[src/rtl/serial_subtractor.sv]
// rtl/serial_subtractor.sv - bit-serial LSB-first subtractor/adder with one full cell and a 1-bit borrow/carry register
module serial_subtractor #(
    parameter int WIDTH = 8
) (
    input  logic             clk,
    input  logic             rst,
    input  logic             start,
    input  logic             mode,
    input  logic [WIDTH-1:0] A,
    input  logic [WIDTH-1:0] B,
    input  logic             Bin,
    output logic             busy,
    output logic             done,
    output logic [WIDTH-1:0] Diff,
    output logic             Bout,
    output logic             ovf,
    output logic             zero
);

    localparam int CNT_W = (WIDTH > 1) ? $clog2(WIDTH) : 1;
    localparam logic [CNT_W-1:0] LAST_IDX = CNT_W'(WIDTH - 1);

    typedef enum logic [1:0] {
        IDLE = 2'd0,
        RUN  = 2'd1,
        DONE = 2'd2
    } state_t;

    state_t           state_q, state_d;
    logic [WIDTH-1:0] a_sh_q, a_sh_d;
    logic [WIDTH-1:0] b_sh_q, b_sh_d;
    logic [WIDTH-1:0] acc_q, acc_d;
    logic [WIDTH-1:0] diff_q, diff_d;
    logic [CNT_W-1:0] idx_q, idx_d;
    logic             a_msb_q, a_msb_d;
    logic             b_msb_q, b_msb_d;
    logic             mode_q, mode_d;
    logic             c_q, c_d;
    logic             bout_q, bout_d;
    logic             ovf_q, ovf_d;
    logic             zero_q, zero_d;

    logic bit_a, bit_b, bit_s, bit_c, last_bit;

    // Single full-subtractor / full-adder cell fed by the operand shift registers
    always_comb begin
        bit_a    = a_sh_q[0];
        bit_b    = b_sh_q[0];
        bit_s    = bit_a ^ bit_b ^ c_q;
        bit_c    = mode_q ? ((bit_a & bit_b) | (c_q & (bit_a ^ bit_b)))
                          : ((~bit_a & bit_b) | (~(bit_a ^ bit_b) & c_q));
        last_bit = (idx_q == LAST_IDX);
    end

    always_ff @(posedge clk) begin
        if (rst) begin
            state_q <= IDLE;
        end else begin
            state_q <= state_d;
        end
    end

    always_comb begin
        state_d = state_q;
        case (state_q)
            IDLE:    if (start) state_d = RUN;
            RUN:     if (last_bit) state_d = DONE;
            DONE:    state_d = IDLE;
            default: state_d = IDLE;
        endcase
    end

    always_comb begin
        busy = (state_q != IDLE);
        done = (state_q == DONE);
        Diff = diff_q;
        Bout = bout_q;
        ovf  = ovf_q;
        zero = zero_q;
    end

    always_comb begin
        a_sh_d  = a_sh_q;
        b_sh_d  = b_sh_q;
        acc_d   = acc_q;
        diff_d  = diff_q;
        idx_d   = idx_q;
        a_msb_d = a_msb_q;
        b_msb_d = b_msb_q;
        mode_d  = mode_q;
        c_d     = c_q;
        bout_d  = bout_q;
        ovf_d   = ovf_q;
        zero_d  = zero_q;
        if (state_q == IDLE && start) begin
            a_sh_d  = A;
            b_sh_d  = B;
            a_msb_d = A[WIDTH-1];
            b_msb_d = B[WIDTH-1];
            mode_d  = mode;
            c_d     = Bin;
            idx_d   = '0;
            acc_d   = '0;
        end else if (state_q == RUN) begin
            a_sh_d = a_sh_q >> 1;
            b_sh_d = b_sh_q >> 1;
            c_d    = bit_c;
            idx_d  = idx_q + CNT_W'(1);
            // Result bits enter at the MSB so the word is aligned after WIDTH shifts
            acc_d  = (acc_q >> 1) | (WIDTH'(bit_s) << (WIDTH - 1));
            if (last_bit) begin
                idx_d  = '0;
                diff_d = acc_d;
                bout_d = bit_c;
                zero_d = (acc_d == '0);
                ovf_d  = mode_q ? ((a_msb_q == b_msb_q) && (acc_d[WIDTH-1] != a_msb_q))
                                : ((a_msb_q != b_msb_q) && (acc_d[WIDTH-1] != a_msb_q));
            end
        end
    end

    always_ff @(posedge clk) begin
        if (rst) begin
            a_sh_q  <= '0;
            b_sh_q  <= '0;
            acc_q   <= '0;
            diff_q  <= '0;
            idx_q   <= '0;
            a_msb_q <= 1'b0;
            b_msb_q <= 1'b0;
            mode_q  <= 1'b0;
            c_q     <= 1'b0;
            bout_q  <= 1'b0;
            ovf_q   <= 1'b0;
            zero_q  <= 1'b1;
        end else begin
            a_sh_q  <= a_sh_d;
            b_sh_q  <= b_sh_d;
            acc_q   <= acc_d;
            diff_q  <= diff_d;
            idx_q   <= idx_d;
            a_msb_q <= a_msb_d;
            b_msb_q <= b_msb_d;
            mode_q  <= mode_d;
            c_q     <= c_d;
            bout_q  <= bout_d;
            ovf_q   <= ovf_d;
            zero_q  <= zero_d;
        end
    end

endmodule
[config.mk]
export PLATFORM = asap7
export DESIGN_NAME = serial_subtractor
export DESIGN_NICKNAME = d
export VERILOG_FILES = /design/src/rtl/serial_subtractor.sv
export SDC_FILE = /design/constraint.sdc
export NUM_CORES = 1
export LEC_CHECK = 0
export ABC_AREA = 1
export BUFFER_PORTS_ARGS = -buffer_cell BUFx3_ASAP7_75t_R
export CAP_MARGIN = 20
export CORE_ASPECT_RATIO = 1.2
export CORE_MARGIN = 1
export CORE_UTILIZATION = 35
export CORNER = BC
export CTS_CLUSTER_DIAMETER = 15
export DETAILED_ROUTE_END_ITERATION = 10
export SYNTH_ARGS = -nofsm -noshare
export SYNTH_HDL_FRONTEND = slang
export SYNTH_SLANG_ARGS = --single-unit
[constraint.sdc]
# times in ps, capacitances in fF
create_clock -name clk -period 220 [get_ports clk]
set_input_delay 44 -clock clk [delete_from_list [all_inputs] [get_ports clk]]
set_output_delay 44 -clock clk [all_outputs]
set_load 10 [all_outputs]
# Yosys cells after proc, flatten, opt, wreduce, memory -nomap -nowiden
# Index checks and enable logic that the tools add are counted.
dict set report op_classes {
  eq_ne 8
  n_mux 12
  add_sub_neg 1
  bitwise 12
  n_reduce_logical 10
}
# op n
set op_table {}
lappend op_table {{2-to-1 mux 8 bit} 4}
lappend op_table {{zero test 8 bit} 1}
lappend op_table {{bitwise OR 7 x 8 -> 8 bit} 1}
lappend op_table {{bitwise AND 1 bit} 4}
lappend op_table {{2-to-1 mux 1 bit} 4}
lappend op_table {{2-to-1 mux 2 bit} 2}
lappend op_table {{!= test 2 bit (second input constant)} 2}
lappend op_table {{one-hot mux 2 bit (2 select lines)} 1}
lappend op_table {{nonzero test 2 bit} 2}
lappend op_table {{adder 3 x 1 -> 3 bit (second input constant)} 1}
lappend op_table {{== test 3 bit (second input constant)} 1}
lappend op_table {{logical AND 1 bit} 3}
lappend op_table {{2-to-1 mux 3 bit} 1}
lappend op_table {{inverter 1 bit} 3}
lappend op_table {{AND reduction 3 bit} 1}
lappend op_table {{== test 2 x 1 -> 1 bit (second input constant)} 1}
lappend op_table {{== test 2 bit (second input constant)} 1}
lappend op_table {{zero test 2 bit} 1}
lappend op_table {{!= test 1 bit} 2}
lappend op_table {{bitwise OR 1 bit} 2}
lappend op_table {{AND reduction 2 bit} 1}
lappend op_table {{OR reduction 2 bit} 1}
lappend op_table {{XOR 1 bit} 2}
lappend op_table {{== test 1 bit} 1}
dict set report word_totals {
  ff_bits 44
}

# Depth between registers and ports, before layout
# Gate-level depths: netlist (run 1).
dict set report logic_depth {
  depth_word 7
  depth_mapped 8
  depth_no_buf 7
}

# Worst setup path after synthesis (run 1)
# No wires, ideal clock.
dict set report synth_timing {
  kind {register to register}
  from {register state_q[1]}
  to {register a_msb_q}
  arrival_time_ps 144.2
  path_stages_with_launch 6
  slack_ps 60.7
  path_buffers 2
  synth_period_minus_slack_ps 159.3
  setup_time_ps 15.0
  path_cell_list {DFFHQNx1 > AND3x2 > BUFx3 > BUFx6f > AND3x1 > AO21x2}
}
dict set report synth_via {
  elab_chain_len 2
}
# element line_no
set synth_rtl {}
lappend synth_rtl {{start, declared} 29} ;# state_t state_q, state_d;
lappend synth_rtl {{start signal, assigned} 59} ;# state_q <= state_d;
lappend synth_rtl {{zero test 2 bit} 95} ;# if (state_q == IDLE && start) begin
lappend synth_rtl {{logical AND 1 bit} 95}
lappend synth_rtl {{end signal, assigned} 142} ;# a_msb_q <= a_msb_d;
lappend synth_rtl {{end, declared} 35} ;# logic a_msb_q, a_msb_d;
# Every way passes these cells.
# A chain may end at the register's enable or synchronous reset.

# Worst setup path in the final report (run 1)
dict set report layout_timing {
  from {register state_q[1]}
  to {register ovf_q (netlist: ovf)}
}
dict set report layout_via {
  elab_chain_len 4
  word_cells_on_any_way 5
  classes_between {1 x eq/ne; 1 x bitwise; 3 x reduce/logical}
}
# element line_no
set layout_rtl {}
lappend layout_rtl {{zero test 2 bit} 95}
lappend layout_rtl {{logical AND 1 bit} 95}
lappend layout_rtl {{inverter 1 bit (no source line)} --}
lappend layout_rtl {{AND reduction 3 bit (no source line) *} --}
lappend layout_rtl {{end signal, assigned} 147} ;# ovf_q <= ovf_d;
lappend layout_rtl {{end, declared} 40} ;# logic ovf_q, ovf_d;
# Mark *: on every way between the ends. The rest lies on a longest branch, timed or not.

==> results of run 1 <==
==> final timing paths <==
check / end / slack [ps]
max reg2reg: ovf / 31
max: ovf / 31
min: a_sh_q[6] / 15
min reg2reg: Diff[0] / 37
==> state kept, by name (all words and copies together), names as in the netlist <==
signal   cells
ovf          1
acc_q        7
idx_q        3
Bout         1
state_q      2
c_q          1
a_sh_q       8
a_msb_q      1
Diff         8
mode_q       1
zero         1
b_msb_q      1
b_sh_q       8
==> layer usage <==
layer	track usage	wire [um]
M5	0.0231	23
M3	0.0931	221
M7	0	0
M6	0	0
M2	0.107	208
M4	0.0164	30
==> final cells by class <==
cell class              count  area share
multi-input cells         143       0.420
inverters                  42      0.0560
well taps                  74      0.0618
flip-flops and latches     43       0.359
repair buffers             36      0.0902
clock buffers               6      0.0125
==> critical path: cells and delay by family, from the launching register on <==
kind / cells / cell delay [ps]
AO/OA/AOI/OAI: 1 / 9
AND/OR/NAND/NOR: 3 / 85
flip-flops: 1 / 52
buffers and inverters: 1 / 29
==> cell usage after synthesis (all sizes together) <==
library cell	number	area (um2)
AOI22	5	0.729
OR2	3	0.262
AOI21	12	1.40
AND2	13	1.14
NOR2	28	2.57
AND4	1	0.102
AND3	8	0.714
OA21	16	1.63
MAJ	1	0.131
BUF	12	1.15
XOR2	3	0.481
XNOR2	2	0.321
OA211	2	0.233
DFFHQN	43	12.5
AO22	10	1.31
AO21	16	1.46
NAND2	19	1.72
INV	42	1.95
OAI21	4	0.467
==> stage by stage <==
| step | std cells | area (um2) |
|---|---|---|
| 4_1_cts | 344 | 34.9 |
| 6_report | 344 | 34.9 |
| 2_1_floorplan | 240 | 30.3 |
| 3_5_place_dp | 338 | 34.5 |
| 3_3_place_gp | 338 | 34.5 |
| 5_1_grt | 344 | 34.9 |
==> kinds of logic after synthesis <==
group           count (synthesis)  share of synthesized area
xor+xnor                        5                     0.0265
simple gates                   72                      0.215
compound gates                 65                      0.239
buf+inv                        54                      0.102
fa+ha+maj                       1                    0.00433
flops                          43                      0.414
==> power by group <==
part	switching (mW)	total, mW	internal (mW)
Combinational	0.0535	0.101	0.0470
Sequential	0.0110	0.319	0.308
Clock	0.0877	0.124	0.0368
==> flow_metrics.tcl, run 1 <==
set metrics [dict create \
    outcome "complete, no violations" \
    overflow 0 \
    gp_congestion 0.542 \
    drv_cap 0 \
    min_from "A[6]" \
    ir_drop_uv 2720 \
    required_ps 249 \
    worstPathArrival_ps 218 \
    routed-via-count 1900 \
    cp_cell_sequence "NAND2x2 > NOR2x2 > INVx2 > NAND2x1 > AOI21x1" \
    num_rows 37 \
    worst_pin_slew_ps 84.4 \
    seq_area_um2 12.5 \
    cts_buffers 5 \
    total_power_mw 0.544 \
    critPathLaunch "state_q[1]" \
    cpPeakStageDelay_ps 52 \
    drt_pass1_iterations 2 \
    skew_ps 3.01 \
    fin_crit_ps 189 \
    drt_iter0_drc 36 \
    cellPowerDensity_mw_per_mm2 15600 \
    diodes 0 \
    nNetsFinal 292 \
    max_slew_margin 0.736 \
    dieArea_um2 128 \
    routedWlPerCell_um 1.40 \
    first_global_vias 1867 \
    syn2layout_area_growth_pct 15.2 \
    place_ws_ps 30.3 \
    cts_resized 0 \
    drcViolationCount 0 \
    vias_per_cell 5.52 \
    syn-cell-area_um2 30.3 \
    fin_crit_sh 0.858 \
    critical_path_class "reg2reg" \
    ys_seq_area_frac 0.414 \
    holdCritPathClass "in2reg" \
    cts_setup_buffers 0 \
    critPathLaunchType "register" \
    rr_startpoint "state_q[1]" \
    final_layout_size_suffix_gt1_frac 0.348 \
    most-common-layout-cells "DFFHQNx1, INVx1, BUFx3" \
    clk_latency_ps 38 \
    htreeDepth 2 \
    grt_max_degree 23 \
    max_freq_ghz 5.30 \
    floorplan.die.width_um 10.5 \
    ioPinCount 34 \
    p_leak_nw 21.1 \
    final_util 0.415 \
    synth_cell_types 28 \
    hold_viol 0 \
    hpwl_um 362 \
    cts-root-buf "BUFx2" \
    setup_viol_count_final 0 \
    antenna_left 0 \
    yosysWarnings 1 \
    crit_slowest_cell "DFFHQNx1" \
    cts_tree "done" \
    die_height_um 12.2 \
    tns_ps 0 \
    layout_commonest_cell "DFFHQNx1" \
    cts_buffer_depth 2 \
    whs_ps 15.1 \
    r2r_cells 5 \
    setup_ws_ps 31.1 \
    synthCells 240 \
    slew_viol_final 0 \
    crit_path_max_fanout 16 \
    synthesis.nets 261 \
    syn-mean-instance-area_um2 0.126 \
    cts_sinks 43 \
    drt_wl_total_um 483 \
    endpoint_kind "register" \
    ys_ff_latch 43 \
    multiInputGateArea_um2 14.7 \
    rsz0062_at_grt "false" \
    core-area_um2 84.2 \
    grt_pass1_wl_um 802 \
    port_buffers 33 \
    grt_use_total 0.0488 \
    cts_hold_buf 0 \
    start_util 0.360 \
    clkSlewWorstSetupHoldPaths_ps 26 \
    fillers 447 \
    whs_path_depth 3 \
]
Note: power is estimated with default switching activity, not from simulation.
==> run 2, diff against run 1 <==
- ABC_AREA: 1 -> unset
==> flow_metrics.tcl, run 2 <==
set metrics [dict create \
    syn-mean-instance-area_um2 0.133 \
    clk_latency_ps 40 \
    drv_cap 0 \
    r2r_cells 5 \
    cts_resized 0 \
    rsz0062_at_grt "false" \
    cp_cell_sequence "OR3x1 > OR3x2 > BUFx3 > NAND2x1 > OA211x2" \
    place_ws_ps 30.6 \
    ys_seq_area_frac 0.438 \
    synth.top_cell.area_share 0.438 \
    instances_no_fill 321 \
    endpoint_kind "register" \
    dr_wl_m3_um 225 \
    max_slew_margin 0.800 \
    cellPowerDensity_mw_per_mm2 17600 \
    overflow 0 \
    hpwl_um 341 \
    ioPinCount 34 \
    fillers 429 \
    crit_path_max_fanout 18 \
    drt_iter0_drc 54 \
    port_buffers 33 \
    cts_buffer_depth 2 \
    routed-via-count 1794 \
    vias_per_cell 5.59 \
    critPathLaunchType "register" \
    syn-cell-area_um2 28.6 \
    diodes 0 \
    final_util 0.423 \
    nNetsFinal 269 \
    antenna_left 0 \
    start_util 0.359 \
    floorplan.die.width_um 10.3 \
    critical_path_class "reg2reg" \
    slew_viol_final 0 \
    fin_crit_sh 0.847 \
    worstPathArrival_ps 221 \
    synthesis.nets 236 \
    tns_ps 0 \
    cts_buffers 5 \
    total_power_mw 0.594 \
    setup_viol_count_final 0 \
    placed_cell_area_um2 33.0 \
    internal-power_mw 0.439 \
    power_frac_seq 0.540 \
    drt_wl_total_um 462 \
    gp_congestion 0.529 \
    num_rows 36 \
    yosys-top-cells-area "DFFHQNx1, NAND2x1, AOI21x1" \
    fin_crit_ps 186 \
    syn2layout_area_growth_pct 18.0 \
    synth_cell_types 26 \
    combPwrFrac 0.176 \
    routedWlPerCell_um 1.44 \
    hold_viol 0 \
    synthCells 215 \
    synth_most_common_cell "DFFHQNx1" \
    cp.depth 5 \
    m2Wirelength_um 187 \
    dp_cells 313 \
    grt_max_degree 21 \
    die_height_um 11.9 \
    yosysWarnings 1 \
    crit_slowest_cell "DFFHQNx1" \
    switching_share 0.262 \
    grt_pass1_wl_um 787 \
    ys_ff_latch 43 \
    switching_power_mw 0.156 \
    outcome "complete, no violations" \
    design_area_um2 33.8 \
    crit_buf_inv 1 \
    ir_drop_uv 4050 \
    max_freq_ghz 5.37 \
    whs_ps 14.7 \
    setup_ws_ps 33.7 \
    synth_ff_type "DFFHQNx1" \
    async_flop_share 0 \
    whs_path_depth 2 \
    skew_ps 4.06 \
    cts_hold_buf 0 \
    cpPeakStageDelay_ps 51 \
    required_ps 255 \
    drt_pass1_iterations 3 \
    grt_use_total 0.0504 \
    cts_tree "done" \
    cts_setup_buffers 0 \
    first_global_vias 1843 \
    routed-wl-m4_um 36 \
    worst_pin_slew_ps 63.9 \
    holdCritPathClass "in2reg" \
    p_leak_nw 21.7 \
    dieArea_um2 122 \
    final_layout_size_suffix_gt1_frac 0.430 \
    layout_commonest_cell "DFFHQNx1" \
    ys_top_cells_by_count "DFFHQNx1, NAND2x1, INVx1" \
    core-area_um2 79.8 \
    p_clk_frac 0.284 \
    clkSlewWorstSetupHoldPaths_ps 29 \
    yosys.area.top_type "DFFHQNx1" \
    drcViolationCount 0 \
    crit_family "simple AND/OR/NAND/NOR gates" \
    htreeDepth 2 \
    cts_sinks 43 \
    cts-root-buf "BUFx2" \
    most-common-layout-cells "DFFHQNx1, BUFx3, NAND2x1" \
]
## run 2: cell types whose count changed after synthesis, moves of 7 or more
cell	delta
NAND2x1	+9
AO22x1	-10
OA211x2	+13
OR2x2	+12
AND2x2	-8
AOI21x1	+7
NOR2x1	-18
INVx1	-16
## run 2: path summary, 6_finish.rpt
| kind | to | slack [ps] | start |
|---|---|---|---|
| max | Diff[4] | 34 | idx_q[0] |
| min reg2reg | Diff[7] | 41 | Diff[7] |
| max reg2reg | Diff[4] | 34 | idx_q[0] |
| min | Diff[7] | 15 | rst |
## run 2: metal layers
metal	global-route usage	vias to the layer above	part of all wire
M1	-	775	-
M2	0.101	951	0.40
M3	0.104	55	0.49
M4	0.0258	13	0.078
M5	0.0143	0	0.030
M6	0	0	0
M7	0	-	0
## run 2: cells by family (layout without fill, tap and decap cells)
group,after synthesis,in the layout,share of synthesized area
AO/OA/AOI/OAI,65,65,0.249
XOR/XNOR,5,5,0.0280
adder cells (fa/ha/maj),1,1,0.00459
buffers and inverters,34,68,0.0729
flip-flops,43,43,0.438
AND/OR/NAND/NOR,67,67,0.207
## run 2: area by class of cell
| class | count | area (um2) | share of cell area |
|---|---|---|---|
| Tap cell | 72 | 2.10 | 0.0622 |
| Timing Repair Buffer | 38 | 3.44 | 0.102 |
| Sequential cell | 43 | 12.5 | 0.371 |
| Multi-Input combinational cell | 138 | 14.0 | 0.414 |
| Inverter | 22 | 0.962 | 0.0285 |
| Clock buffer | 8 | 0.744 | 0.0220 |
## run 2: power by group through the flow
stage	combinational, mW	sequential (mW)	clock, mW
finish	0.105	0.321	0.169
global route	0.110	0.322	0.178
CTS	0.106	0.321	0.170
detailed placement	0.106	0.333	0
global placement	0.105	0.332	0
floorplan	0.0886	0.331	0
==> run 3, diff against run 2 <==
- ABC_AREA: unset -> 1
- clock period: 220 -> 170 ps (I/O delays scaled with it)
==> flow_metrics.tcl, run 3 (same netlist as run 1, synthesis figures left out) <==
set metrics [dict create \
    overflow 0 \
    hold_end "a_sh_q[6]" \
    cts-root-buf "BUFx2" \
    grt_max_degree 22 \
    cts_sinks 43 \
    cellPowerDensity_mw_per_mm2 20600 \
    ir_drop_uv 4950 \
    syn2layout_area_growth_pct 20.3 \
    slew_viol_final 0 \
    crit_path_max_fanout 3 \
    cts_tree "done" \
    switching_share 0.279 \
    dr_wl_m3_um 248 \
    combPwrFrac 0.186 \
    setup_viol_count_final 0 \
    placed_cell_area_um2 35.2 \
    max_freq_ghz 5.92 \
    cts_buffers 5 \
    holdCritPathClass "in2reg" \
    hpwl_um 376 \
    port_buffers 33 \
    internal-power_mw 0.541 \
    routedWlPerCell_um 1.46 \
    floorplan.die.width_um 10.5 \
    routed-via-count 1999 \
    die_height_um 12.2 \
    ioPinCount 34 \
    place_ws_ps 6.34 \
    max_slew_margin 0.795 \
    setup_ws_ps 1.16 \
    rr_startpoint "state_q[1]" \
    fin_crit_ps 169 \
    m2Wirelength_um 217 \
    start_util 0.360 \
    fillers 440 \
    dieArea_um2 128 \
    switching_power_mw 0.209 \
    cts_buffer_depth 2 \
    p_clk_frac 0.266 \
    clkSlewWorstSetupHoldPaths_ps 30 \
    min_from "A[6]" \
    skew_ps 4.03 \
    rsz0062_at_grt "true" \
    outcome "complete, no violations" \
    vias_per_cell 5.60 \
    required_ps 136 \
    most-common-layout-cells "DFFHQNx1, BUFx3, INVx1" \
    core-area_um2 84.2 \
    nNetsFinal 303 \
    drt_iter0_drc 9 \
    antenna_left 0 \
    grt_pass1_wl_um 878 \
    p_leak_nw 22.9 \
    first_global_vias 2013 \
    total_power_mw 0.750 \
    clk_latency_ps 40 \
    whs_path_depth 3 \
    power_frac_seq 0.549 \
    rr_endpoint "b_sh_q[6]" \
    final_layout_size_suffix_gt1_frac 0.389 \
    num_rows 37 \
    grt_use_total 0.0526 \
    critPathLaunchType "register" \
    endpoint_kind "primary output" \
    diodes 0 \
    critical_path_class "reg2out" \
    hold_viol 0 \
    drcViolationCount 0 \
    gp_congestion 0.534 \
    critPathLaunch "state_q[0]" \
    worstPathArrival_ps 135 \
    htreeDepth 2 \
    r2r_cells 7 \
    fin_crit_sh 0.993 \
    r2r_slack_ps 7 \
    worst_pin_slew_ps 65.5 \
    drt_wl_total_um 520 \
    drv_cap 0 \
    design_area_um2 36.5 \
    routed-wl-m4_um 36 \
    drt_pass1_iterations 4 \
]
[run 3: routing by layer]
metal	up-vias	global-route usage	part of all wire
M1	842	-	-
M2	1041	0.118	0.42
M3	88	0.103	0.48
M4	28	0.0155	0.069
M5	0	0.0205	0.035
M6	0	0	0
M7	-	0	0
[run 3: per-stage QoR]
stage               utilization  hold slack (ps)  std cells  setup TNS, ps
floorplan                     -             35.1        240              0
global placement          0.418             36.2        344              0
detailed placement        0.418             36.5        344              0
CTS                       0.429             3.14        354              0
global route              0.433             2.08        357          -4.01
finish                    0.433             3.12        357              0
[run 3: layout make-up]
| cell class | instances | area, um2 | share of cell area |
|---|---|---|---|
| inverters | 42 | 1.97 | 0.0540 |
| multi-input cells | 143 | 14.7 | 0.404 |
| clock buffers | 8 | 0.671 | 0.0184 |
| flip-flops and latches | 43 | 12.6 | 0.344 |
| repair buffers | 47 | 4.40 | 0.121 |
| well taps | 74 | 2.16 | 0.0592 |
[run 3: worst max path at each step]
stage	cells past startpoint	to
2_1_floorplan	5	a_msb_q
3_3_place_gp	4	idx_q[0]
3_5_place_dp	4	idx_q[0]
4_1_cts	3	done
5_1_grt	3	busy
6_report	3	busy
[run 3: power groups by stage]
stage | logic (mW) | clock network (mW) | registers, mW
6_report | 0.139 | 0.199 | 0.412
3_5_place_dp | 0.138 | 0 | 0.427
5_1_grt | 0.147 | 0.213 | 0.413
4_1_cts | 0.140 | 0.202 | 0.412
3_3_place_gp | 0.138 | 0 | 0.427
2_1_floorplan | 0.115 | 0 | 0.426
[run 3: worst max-delay path, stage by stage, from the launching register on]
cell and delay [ps]:
DFFHQNx1 50, AND2x2 22, INVx2 6, BUFx6f 15
[run 3: timing repair]
action / 4_1_cts / 5_1_grt
setup endpoints to repair: 1 / 4
cloned: 0 / 0
hold buffers: 0 / 0
pin swaps: 1 / 2
gates resized for setup: 5 / 2
setup buffers: 2 / 3
